--- config.mk ---
export PLATFORM = asap7
export DESIGN_NAME = add16_arbiter
export DESIGN_NICKNAME = d
export VERILOG_FILES = /design/src/rtl/add16_pkg.sv /design/src/rtl/add16_core.sv /design/src/rtl/add16_arbiter.sv
export SDC_FILE = /design/constraint.sdc
export NUM_CORES = 1
export LEC_CHECK = 0
export BUFFER_PORTS_ARGS = -buffer_cell BUFx4_ASAP7_75t_R
export CAP_MARGIN = 20
export CORE_MARGIN = 3
export CORE_UTILIZATION = 50
export CORNER = TC
export DETAILED_ROUTE_END_ITERATION = 10
export PLACE_DENSITY = 0.86
export SYNTH_ARGS = -nofsm -noshare
export SYNTH_HDL_FRONTEND = slang
export SYNTH_SLANG_ARGS = --single-unit
--- constraint.sdc ---
# times in ps, capacitances in fF
create_clock -name clk -period 1580 [get_ports clk]
set_clock_uncertainty 20 [all_clocks]
set_input_delay 79 -clock clk [delete_from_list [all_inputs] [get_ports clk]]
set_output_delay 79 -clock clk [all_outputs]
set_load 5 [all_outputs]
--- src/rtl/add16_pkg.sv ---
// rtl/add16_pkg.sv - shared adder width, word type and round-robin pointer helper
package add16_pkg;

  localparam int ADD_W = 16;

  typedef logic [ADD_W-1:0] add_word_t;

  // Pointer moves just past the winner; an out-of-range grant leaves it where it was.
  function automatic int rr_next(input int ptr, input int g, input int n);
    if (g < 0 || g >= n) return ptr;
    return (g + 1) % n;
  endfunction

endpackage

--- src/rtl/add16_core.sv ---
// rtl/add16_core.sv - combinational 16-bit ripple adder built from full-adder cells
module add16_core
  import add16_pkg::*;
(
  input  add_word_t a,
  input  add_word_t b,
  input  logic      cin,
  output add_word_t sum,
  output logic      cout
);

  always_comb begin
    logic carry;
    carry = cin;
    sum   = '0;
    for (int i = 0; i < ADD_W; i++) begin
      sum[i] = a[i] ^ b[i] ^ carry;
      carry  = (a[i] & b[i]) | (carry & (a[i] ^ b[i]));
    end
    cout = carry;
  end

endmodule

--- src/rtl/add16_arbiter.sv ---
// rtl/add16_arbiter.sv - round-robin arbiter sharing one add16_core among NUM_REQ requesters
// ADD16_ARB_CARRY_EN adds the rsp_carry output and its register.
module add16_arbiter
  import add16_pkg::*;
#(
  parameter int NUM_REQ = 4,
  parameter int ID_W    = $clog2(NUM_REQ)
) (
  input  logic                   clk,
  input  logic                   rst_n,
  input  logic [NUM_REQ-1:0]     req_valid,
  output logic [NUM_REQ-1:0]     req_ready,
  input  logic [NUM_REQ*ADD_W-1:0] req_a,
  input  logic [NUM_REQ*ADD_W-1:0] req_b,
  output logic                   rsp_valid,
  input  logic                   rsp_ready,
  output add_word_t              rsp_sum,
`ifdef ADD16_ARB_CARRY_EN
  output logic                   rsp_carry,
`endif
  output logic [ID_W-1:0]        rsp_id
);

  logic [ID_W-1:0] ptr;
  logic [ID_W-1:0] gnt_id;
  logic            gnt_found;
  logic            can_accept;
  logic            accept;
  add_word_t       a_sel;
  add_word_t       b_sel;
  add_word_t       sum;
  logic            cout;

  // Scan from ptr upward, wrapping modulo NUM_REQ; first valid requester wins.
  always_comb begin
    logic [ID_W-1:0] idx;
    gnt_found = 1'b0;
    gnt_id    = '0;
    idx       = '0;
    for (int k = 0; k < NUM_REQ; k++) begin
      idx = ID_W'((int'(ptr) + k) % NUM_REQ);
      if (!gnt_found && req_valid[idx]) begin
        gnt_found = 1'b1;
        gnt_id    = idx;
      end
    end
  end

  assign can_accept = !rsp_valid || rsp_ready;
  assign accept     = can_accept && gnt_found;

  always_comb begin
    req_ready = '0;
    a_sel     = '0;
    b_sel     = '0;
    for (int i = 0; i < NUM_REQ; i++) begin
      if (gnt_id == ID_W'(i)) begin
        req_ready[i] = accept;
        a_sel        = req_a[ADD_W*i +: ADD_W];
        b_sel        = req_b[ADD_W*i +: ADD_W];
      end
    end
  end

  add16_core u_core (
    .a    (a_sel),
    .b    (b_sel),
    .cin  (1'b0),
    .sum  (sum),
`ifdef ADD16_ARB_CARRY_EN
    .cout (cout)
`else
    .cout ()
`endif
  );

  always_ff @(posedge clk or negedge rst_n) begin
    if (!rst_n) begin
      rsp_valid <= 1'b0;
      rsp_sum   <= '0;
      rsp_id    <= '0;
      ptr       <= '0;
    end else if (accept) begin
      rsp_valid <= 1'b1;
      rsp_sum   <= sum;
      rsp_id    <= gnt_id;
      ptr       <= ID_W'(rr_next(int'(ptr), int'(gnt_id), NUM_REQ));
    end else if (rsp_ready) begin
      rsp_valid <= 1'b0;
    end
  end

`ifdef ADD16_ARB_CARRY_EN
  always_ff @(posedge clk or negedge rst_n) begin
    if (!rst_n) begin
      rsp_carry <= 1'b0;
    end else if (accept) begin
      rsp_carry <= cout;
    end
  end
`endif

endmodule

==> results of run 1 <==
-- kinds of logic after synthesis --
group | Yosys count | share of synthesized area [%]
adder cells (fa/ha/maj) | 14 | 7.24
AO/OA/AOI/OAI | 92 | 24.3
flip-flops | 21 | 20.2
other | 1 | 0.111
AND/OR/NAND/NOR | 164 | 36.9
XOR/XNOR | 3 | 1.22
buffers and inverters | 68 | 10.1
-- cell type report --
| type | count | area share [%] |
|---|---|---|
| multi-input cells | 273 | 48.6 |
| well taps | 64 | 3.30 |
| clock buffers | 4 | 0.515 |
| tie cells | 21 | 1.62 |
| inverters | 41 | 3.17 |
| flip-flops and latches | 21 | 14.1 |
| repair buffers | 160 | 28.8 |
-- metrics by stage --
| step | instances | power, W | hold WS [ps] |
|---|---|---|---|
| after floorplan | 383 | 0.000181 | 37.8 |
| after global routing | 584 | 0.000226 | 9.32 |
| after global placement | 580 | 0.000209 | 51.0 |
| final | 584 | 0.000217 | 11.5 |
| after detailed placement | 580 | 0.000211 | 52.5 |
| after CTS | 584 | 0.000218 | 11.9 |
-- report_power, final --
part	total (W)	switching [W]	internal, W
clock	0.00000726	0.00000467	0.00000259
sequential	0.0000306	0.00000331	0.0000273
combinational	0.000179	0.0000876	0.0000913
total	0.000217	0.0000956	0.000121
-- flip-flops by register name, summed over array words and instances, names as in the netlist --
name,count
rsp_sum,16
rsp_id,2
rsp_valid,1
ptr,2
-- layer usage --
metal,vias up,GRT usage [%]
M1,1451,-
M2,1867,10.9
M7,-,0
M4,114,6.32
M3,269,11.2
M6,0,0
M5,0,7.36
-- cell usage in the layout, fill, tap and decap left out, types with 2 or more instances in the layout --
cell type,n
AOI21x1,2
AND4x1,4
TIEHIx1,21
AND3x1,18
BUFx2,4
BUFx3,3
XNOR2x2,2
OA31x2,2
BUFx4,157
AO21x1,34
DFFASRHQNx1,21
OR3x1,28
OR4x1,5
AND2x2,89
OA21x2,46
INVx1,41
NAND2x1,18
FAx1,14
-- path summary, 6_finish.rpt --
check                           slack (ps)        from           to  cells past startpoint
worst max-delay path                   445      ptr[1]  rsp_sum[15]                     38
worst min-delay path                    11       rst_n    rsp_id[0]                      1
worst max register to register         445      ptr[1]  rsp_sum[15]                     38
worst min register to register          50  rsp_sum[9]   rsp_sum[9]                      2
max in group asynchronous             1508       rst_n   rsp_sum[1]                      1
min in group clk                        38   rsp_ready    rsp_valid                      3
==> impl_metrics.py, run 1 <==
metrics = {
    "place": {
        "port_buffers": 157,
        "post-dp-hpwl_mm": 1.18,
        "gp_congestion": 0.575,
        "placed_area_um2": 56.3,
        "place_ws_ps": 417,
    },
    "clock_network": {
        "cts_max_level": 1,
        "cts_resized": 0,
        "clk_root_buffer_cell": "BUFx2",
        "cts_made_buffers": 3,
        "postCtsSetupBuffers": 0,
        "path_clk_slew_ps": 35,
        "cts_tree": "built",
        "cts.sinks": 21,
        "clk_path_buf_depth": 2,
        "clock_latency_ps": 47,
        "cts-hold-fix-buffers": 0,
    },
    "worst_setup_path": {
        "critPathKind": "flop to flop",
        "endpoint_kind": "flop",
        "worstPathArrival_ps": 1150,
        "cp_max_fo": 68,
        "cp.required_ps": 1595,
        "cpLargestDelayFamily": "adder cells",
        "critical-path-slowest-cell": "AO221x2",
        "critical_path_buf_inv_count": 14,
        "max_stage_delay_ps": 107,
        "crit_path_start_kind": "flop",
    },
    "grt": {
        "grt_pass1_vias": 3665,
        "grt_overflow": 0,
        "grt_pass1_wl_mm": 1.99,
        "grt_max_degree": 69,
        "track_usage_pct": 7.06,
    },
    "detailed_routing": {
        "dr_wl_m4_um": 253,
        "first_iter_violations": 60,
        "drc": 0,
        "wirelength_mm": 1.35,
        "route.vias.total": 3701,
        "ant_nets": 0,
        "m2_length_um": 355,
        "topRoutingLayerUsed": "M5",
        "via_per_inst": 6.34,
        "dr_wl_m3_um": 499,
        "wl_per_cell_um": 2.31,
        "drtPass1Iterations": 3,
    },
    "floorplan": {
        "start_util_pct": 51.6,
        "die_h_um": 14.9,
        "io_pins": 158,
        "row_count": 32,
        "die_width_um": 14.9,
        "design.die.area_um2": 221,
        "core_area_um2": 76.5,
    },
    "job": {
        "maxCapViolCount": 0,
    },
    "yosys": {
        "ys_seq_area_share_pct": 20.2,
        "ys_types": 30,
        "synth_ff_type": "DFFASRHQNx1",
        "syn_inst": 363,
        "async_flop_share_pct": 100,
        "yosys.area.top_type_share_pct": 20.2,
        "syn-cell-area_um2": 39.5,
        "synthTopCellsByArea": "DFFASRHQNx1 20%, AND2x2 20%, OA21x2 12%, AO21x1 7.5%, FAx1 7.2%",
        "synth_top_area_cell": "DFFASRHQNx1",
        "post-synth-top-count-cell": "AND2x2",
        "ys_warn_count": 1,
        "ys_ff_latch": 21,
        "synth.top_cells.by_count": "89 x AND2x2, 46 x OA21x2, 41 x INVx1",
        "postSynthAreaPerCell_um2": 0.109,
    },
    "sta": {
        "slew_headroom_pct": 25.4,
        "min_period_over_period_pct": 71.8,
        "drv_slew": 0,
        "fin_crit_ps": 1135,
        "hold_viol_final": 0,
        "tightest_slew_ps": 239,
        "tns_ps": 0,
        "rsz0062_at_grt": "no",
        "setup_viol_count_final": 0,
        "worst_slack_ps": 445,
        "max_freq_ghz": 0.881,
    },
    "cells_and_area": {
        "seq_area_um2": 7.96,
        "antenna_cells": 0,
        "final_area_um2": 56.6,
        "drive_above_1_share_pct": 59.0,
        "fin_nets": 670,
        "post-route-util_pct": 74.0,
        "area_delta_synth_final_pct": 43.5,
        "multi_input_comb_area_um2": 27.5,
        "n_fill_cell": 461,
    },
    "worst_hold_path": {
        "hp-class": "input port to async pin",
    },
    "power": {
        "powerDensity_nw_per_um2": 3830,
        "ir_worst_vdd_v": 0.00111,
        "power.leakage_nw": 46.9,
    },
    "run_status": {
        "status": "finished clean",
    },
}
Note: power is estimated with default switching activity, not from simulation.
==> inputs of run 2 (changes only) <==
--- a/config.mk
+++ b/config.mk
@@ -8,10 +8,10 @@
 export BUFFER_PORTS_ARGS = -buffer_cell BUFx4_ASAP7_75t_R
 export CAP_MARGIN = 20
 export CORE_MARGIN = 3
-export CORE_UTILIZATION = 50
+export CORE_UTILIZATION = 44
 export CORNER = TC
 export DETAILED_ROUTE_END_ITERATION = 10
-export PLACE_DENSITY = 0.86
+export PLACE_DENSITY = 0.8
 export SYNTH_ARGS = -nofsm -noshare
 export SYNTH_HDL_FRONTEND = slang
 export SYNTH_SLANG_ARGS = --single-unit
==> constraint.sdc (replaced) <==
# times in ps, capacitances in fF
create_clock -name clk -period 980 [get_ports clk]
set_clock_uncertainty 20 [all_clocks]
set_input_delay 49 -clock clk [delete_from_list [all_inputs] [get_ports clk]]
set_output_delay 49 -clock clk [all_outputs]
set_load 5 [all_outputs]
==> run 2 against run 1 <==
Compared with the run above: the run now ends with negative setup slack unresolved; die area grew 8.0%; flip-flop and latch count is the same; clock-buffer cell count shrank 1; worst setup slack lost 460 ps; maximum frequency grew 14%; sequential power grew 58%; critical path depth is the same; combinational power grew 68%; clock power grew 67%; power grew 67%; wire length grew 2.6%; largest cell class unchanged.
==> impl_metrics.py, run 2 (synthesis gave the netlist of run 1 again) <==
metrics = {
    "sta": {
        "min_period_over_period_pct": 101,
        "max_freq_ghz": 1.01,
        "drv_slew": 0,
        "worst_slack_ps": -13.4,
        "slew_headroom_pct": 54.7,
        "setup_viol_count_final": 1,
        "rsz0062_at_grt": "yes",
        "hold_viol_final": 0,
        "whs_ps": 4.64,
        "tightest_slew_ps": 145,
        "fin_crit_ps": 993,
    },
    "grt": {
        "grt_overflow": 0,
        "grt_max_degree": 35,
        "grt.busiest_layer": "M3",
        "m3_usage_pct": 10.6,
        "track_usage_pct": 6.69,
        "grt_util_m4_pct": 6.08,
        "grt_pass1_vias": 3747,
        "grt_pass1_wl_mm": 2.03,
        "use_m2_pct": 10.1,
    },
    "detailed_routing": {
        "ant_nets": 0,
        "via_per_inst": 6.15,
        "drtPass1Iterations": 3,
        "drc": 0,
        "first_iter_violations": 59,
        "route.vias.total": 3718,
        "wirelength_mm": 1.38,
        "wl_per_cell_um": 2.28,
    },
    "worst_setup_path": {
        "endpoint_kind": "flop",
        "critPathKind": "flop to flop",
        "cp.required_ps": 998,
        "critical-path-slowest-cell": "DFFASRHQNx1",
        "cp_max_fo": 31,
        "worstPathArrival_ps": 1011,
        "max_stage_delay_ps": 80,
        "crit_path_start_kind": "flop",
    },
    "cells_and_area": {
        "n_fill_cell": 485,
        "area_delta_synth_final_pct": 48.0,
        "seq_area_um2": 7.96,
        "fin_nets": 687,
        "final_cell_mix": "157 x BUFx4, 89 x AND2x2, 46 x OA21x2",
        "post-route-util_pct": 67.7,
        "multi_input_comb_area_um2": 27.5,
        "largest_reg_flops": 16,
        "antenna_cells": 0,
        "final_area_um2": 58.4,
        "reg_top3": "rsp_sum (16), ptr (2), rsp_id (2)",
        "regMostFlops": "rsp_sum",
        "final_common_cell": "BUFx4",
        "drive_above_1_share_pct": 60.5,
    },
    "clock_network": {
        "cts_made_buffers": 3,
        "cts.sinks": 21,
        "clk_root_buffer_cell": "BUFx2",
        "path_clk_slew_ps": 41,
        "clk_path_buf_depth": 2,
        "clock_latency_ps": 49,
        "cts_max_level": 1,
        "cts_tree": "built",
    },
    "power": {
        "ir_worst_vdd_v": 0.00196,
        "power_w": 0.000361,
        "power.leakage_nw": 49.0,
        "powerDensity_nw_per_um2": 6180,
    },
    "worst_hold_path": {
        "hp-class": "input port to flop",
    },
    "floorplan": {
        "die_h_um": 15.5,
        "design.die.area_um2": 239,
        "start_util_pct": 45.7,
        "die_width_um": 15.5,
        "io_pins": 158,
        "core_area_um2": 86.3,
        "row_count": 34,
    },
    "place": {
        "post-dp-hpwl_mm": 1.26,
        "placed_area_um2": 57.8,
        "place_ws_ps": -19.0,
        "gp_congestion": 0.575,
        "port_buffers": 157,
    },
    "run_status": {
        "status": "finished with violations",
        "violations": "negative setup slack",
    },
    "job": {
        "maxCapViolCount": 0,
    },
}
[run 2: cell types whose count changed in the layout (fill, tap and decap cells not counted), sizes merged]
cell | previous run | this run
BUF | 164 | 180
INV | 41 | 42
[run 2: final cells by class]
class,instances,area share [%]
Tie cell,21,1.57
Clock buffer,3,0.375
Timing Repair Buffer,177,30.7
Multi-Input combinational cell,273,47.1
Inverter,41,3.10
Clock inverter,1,0.150
Tap cell,68,3.40
Sequential cell,21,13.6
[run 2: worst paths after layout]
check	startpoint	to	slack, ps	cells after the start
max	ptr[1]	rsp_sum[15]	-13	38
min	rsp_ready	rsp_valid	5	3
max reg2reg	ptr[1]	rsp_sum[15]	-13	38
min reg2reg	rsp_sum[2]	rsp_sum[2]	49	2
max in group asynchronous	rst_n	rsp_sum[7]	892	3
min in group asynchronous	rst_n	rsp_sum[0]	20	3
[run 2: through the flow]
| stage | cells | setup TNS [ps] |
|---|---|---|
| after floorplan | 383 | -19.2 |
| after CTS | 605 | -16.6 |
| after detailed placement | 598 | -19.0 |
| after global routing | 605 | -59.6 |
| final | 605 | -13.4 |
| after global placement | 598 | 0 |
[run 2: timing repair]
action,in CTS,in global routing
hold buffers,2,0
gates resized for setup,0,2
pin swaps,3,1
gates cloned,0,0
setup buffers,1,0
setup endpoints to repair,1,2
endpoints found under the hold margin,21,0
[run 2: per-layer routing]
layer  vias up  wire, um
M1        1485         -
M2        1832       360
M3         274       504
M4         119       262
M5           4       254
M6           4         0
M7           -         0
[run 2: where the power goes]
group	switching, W	total [W]	internal [W]
registers	0.00000456	0.0000485	0.0000439
logic	0.000144	0.000300	0.000156
clock network	0.00000838	0.0000121	0.00000368
[run 2: worst max-delay path: cells and delay by family, from the launching register on]
kind	cells	cell delay, ps
adder cells (fa/ha/maj)	14	323
buffers and inverters	15	280
AO/OA/AOI/OAI	6	179
AND/OR/NAND/NOR	3	93
flip-flops	1	80
==> inputs of run 3 (changes only) <==
--- a/config.mk
+++ b/config.mk
@@ -8,10 +8,10 @@
 export BUFFER_PORTS_ARGS = -buffer_cell BUFx4_ASAP7_75t_R
 export CAP_MARGIN = 20
 export CORE_MARGIN = 3
-export CORE_UTILIZATION = 44
+export CORE_UTILIZATION = 50
 export CORNER = TC
 export DETAILED_ROUTE_END_ITERATION = 10
-export PLACE_DENSITY = 0.8
+export PLACE_DENSITY = 0.86
 export SYNTH_ARGS = -nofsm -noshare
 export SYNTH_HDL_FRONTEND = slang
 export SYNTH_SLANG_ARGS = --single-unit
==> constraint.sdc (replaced) <==
# times in ps, capacitances in fF
create_clock -name clk -period 1200 [get_ports clk]
set_clock_uncertainty 20 [all_clocks]
set_input_delay 60 -clock clk [delete_from_list [all_inputs] [get_ports clk]]
set_output_delay 60 -clock clk [all_outputs]
set_load 5 [all_outputs]
==> run 3 against run 2 <==
Compared with the run above: the flow now finishes without violations; non-clock buffer count down 14; register-to-register slack better by 120 ps; first-iteration DRC count up 100%; global-route usage up 0.50 points; sequential share of layout area up 0.33 points; worst hold slack better by 0.73 ps; die area down 7.4%; largest power group unchanged.
==> impl_metrics.py, run 3 (synthesis gave the netlist of run 1 again) <==
metrics = {
    "run_status": {
        "status": "finished clean",
    },
    "worst_hold_path": {
        "hp-class": "input port to async pin",
    },
    "worst_setup_path": {
        "max_stage_delay_ps": 81,
        "cp_max_fo": 25,
        "worstSetupStartpoint": "ptr[1]",
        "crit_path_start_kind": "flop",
        "worstSetupEndpoint": "rsp_sum[15]",
        "cpMostUsedCell": "INVx1",
        "r2r_start": "ptr[1]",
        "r2r-end": "rsp_sum[15]",
        "cp.required_ps": 1217,
        "critical-path-slowest-cell": "DFFASRHQNx1",
        "critPathKind": "flop to flop",
        "r2r_cells": 39,
        "endpoint_kind": "flop",
        "r2r_slack_ps": 109,
        "worstPathArrival_ps": 1108,
    },
    "sta": {
        "tns_ps": 0,
        "hold_viol_final": 0,
        "fin_crit_ps": 1091,
        "drv_slew": 0,
        "rsz0062_at_grt": "no",
        "slew_headroom_pct": 55.5,
        "tightest_slew_ps": 142,
        "setup_viol_count_final": 0,
        "max_freq_ghz": 0.917,
        "min_period_over_period_pct": 90.9,
    },
    "grt": {
        "track_usage_pct": 7.20,
        "grt_max_degree": 40,
        "grt_pass1_wl_mm": 2.02,
        "grt_pass1_vias": 3730,
        "grt_overflow": 0,
    },
    "clock_network": {
        "cts_tree": "built",
        "cts_resized": 0,
        "cts-hold-fix-buffers": 1,
        "cts.sinks": 21,
        "postCtsSetupBuffers": 0,
        "clk_root_buffer_cell": "BUFx2",
        "clock_latency_ps": 49,
        "clk_path_buf_depth": 2,
        "cts_max_level": 1,
        "path_clk_slew_ps": 40,
        "cts_made_buffers": 3,
    },
    "cells_and_area": {
        "final_cell_mix": "157 x BUFx4, 89 x AND2x2, 46 x OA21x2",
        "fin_nets": 673,
        "post-route-util_pct": 74.5,
        "reg_top3": "rsp_sum (16), ptr (2), rsp_id (2)",
        "final_common_cell": "BUFx4",
        "regMostFlops": "rsp_sum",
        "antenna_cells": 0,
        "largest_reg_flops": 16,
        "area_delta_synth_final_pct": 44.5,
        "drive_above_1_share_pct": 59.3,
    },
    "detailed_routing": {
        "ant_nets": 0,
        "drc": 0,
        "wirelength_mm": 1.36,
        "via_per_inst": 6.30,
        "drtPass1Iterations": 2,
        "route.vias.total": 3700,
        "wl_per_cell_um": 2.31,
        "first_iter_violations": 118,
    },
    "place": {
        "post-dp-hpwl_mm": 1.21,
        "gp_congestion": 0.585,
        "port_buffers": 157,
    },
    "floorplan": {
        "start_util_pct": 51.6,
        "die_width_um": 14.9,
        "core_area_um2": 76.5,
        "design.die.area_um2": 221,
        "die_h_um": 14.9,
        "io_pins": 158,
        "row_count": 32,
    },
    "power": {
        "powerDensity_nw_per_um2": 5090,
        "power_w": 0.000290,
        "power.leakage_nw": 47.4,
        "ir_worst_vdd_v": 0.00143,
    },
    "job": {
        "maxCapViolCount": 0,
    },
}
run 3: changes by cell type in the layout (fill, tap and decap cells not counted), sizes merged:
cell,before,now
BUF,180,167
INV,42,41
run 3: area by class of cell:
| class | count | area (um2) |
|---|---|---|
| well taps | 64 | 1.87 |
| fillers | 424 | 19.5 |
| tie cells | 21 | 0.919 |
| flip-flops and latches | 21 | 7.96 |
| multi-input cells | 273 | 27.5 |
| clock buffers | 4 | 0.423 |
| repair buffers | 163 | 16.5 |
| inverters | 41 | 1.79 |
run 3: routing by layer:
layer / global-route usage, % / vias up / wire length [um]
M5: 7.99 / 0 / 255
M4: 5.84 / 128 / 245
M1: - / 1457 / -
M2: 11.2 / 1823 / 345
M6: 0 / 0 / 0
M3: 11.4 / 292 / 510
M7: 0 / - / 0
run 3: power by group:
group	internal [W]	leakage, nW	switching [W]	total (W)
logic	0.000120	42.9	0.000117	0.000237
registers	0.0000359	3.92	0.00000442	0.0000403
clock network	0.00000607	0.512	0.00000653	0.0000126
run 3: per-stage QoR:
step                      setup WS (ps)  cell area, um2  std cells  hold slack [ps]
after global routing               48.2            57.0        587             3.90
after floorplan                     156            40.3        383             18.8
after global placement              131            56.5        582             50.8
final                               109            57.0        587             5.37
after detailed placement            110            56.5        582             51.1
after CTS                           106            57.0        587             5.74
run 3: worst min-delay path by stage:
| stage | from | to | slack [ps] |
|---|---|---|---|
| after floorplan | rst_n | ptr[0] | 19 |
| after global placement | rst_n | rsp_valid | 51 |
| after detailed placement | rst_n | rsp_id[1] | 51 |
| after CTS | rst_n | rsp_sum[0] | 6 |
| after global routing | rst_n | rsp_id[1] | 4 |
| final | rst_n | rsp_valid | 5 |
run 3: critical path: cells and delay by family, from the launching register on:
family          cells  cell delay (ps)
buf+inv            16              349
fa+ha+maj          14              345
simple gates        4              130
compound gates      5              148
flops               1               81
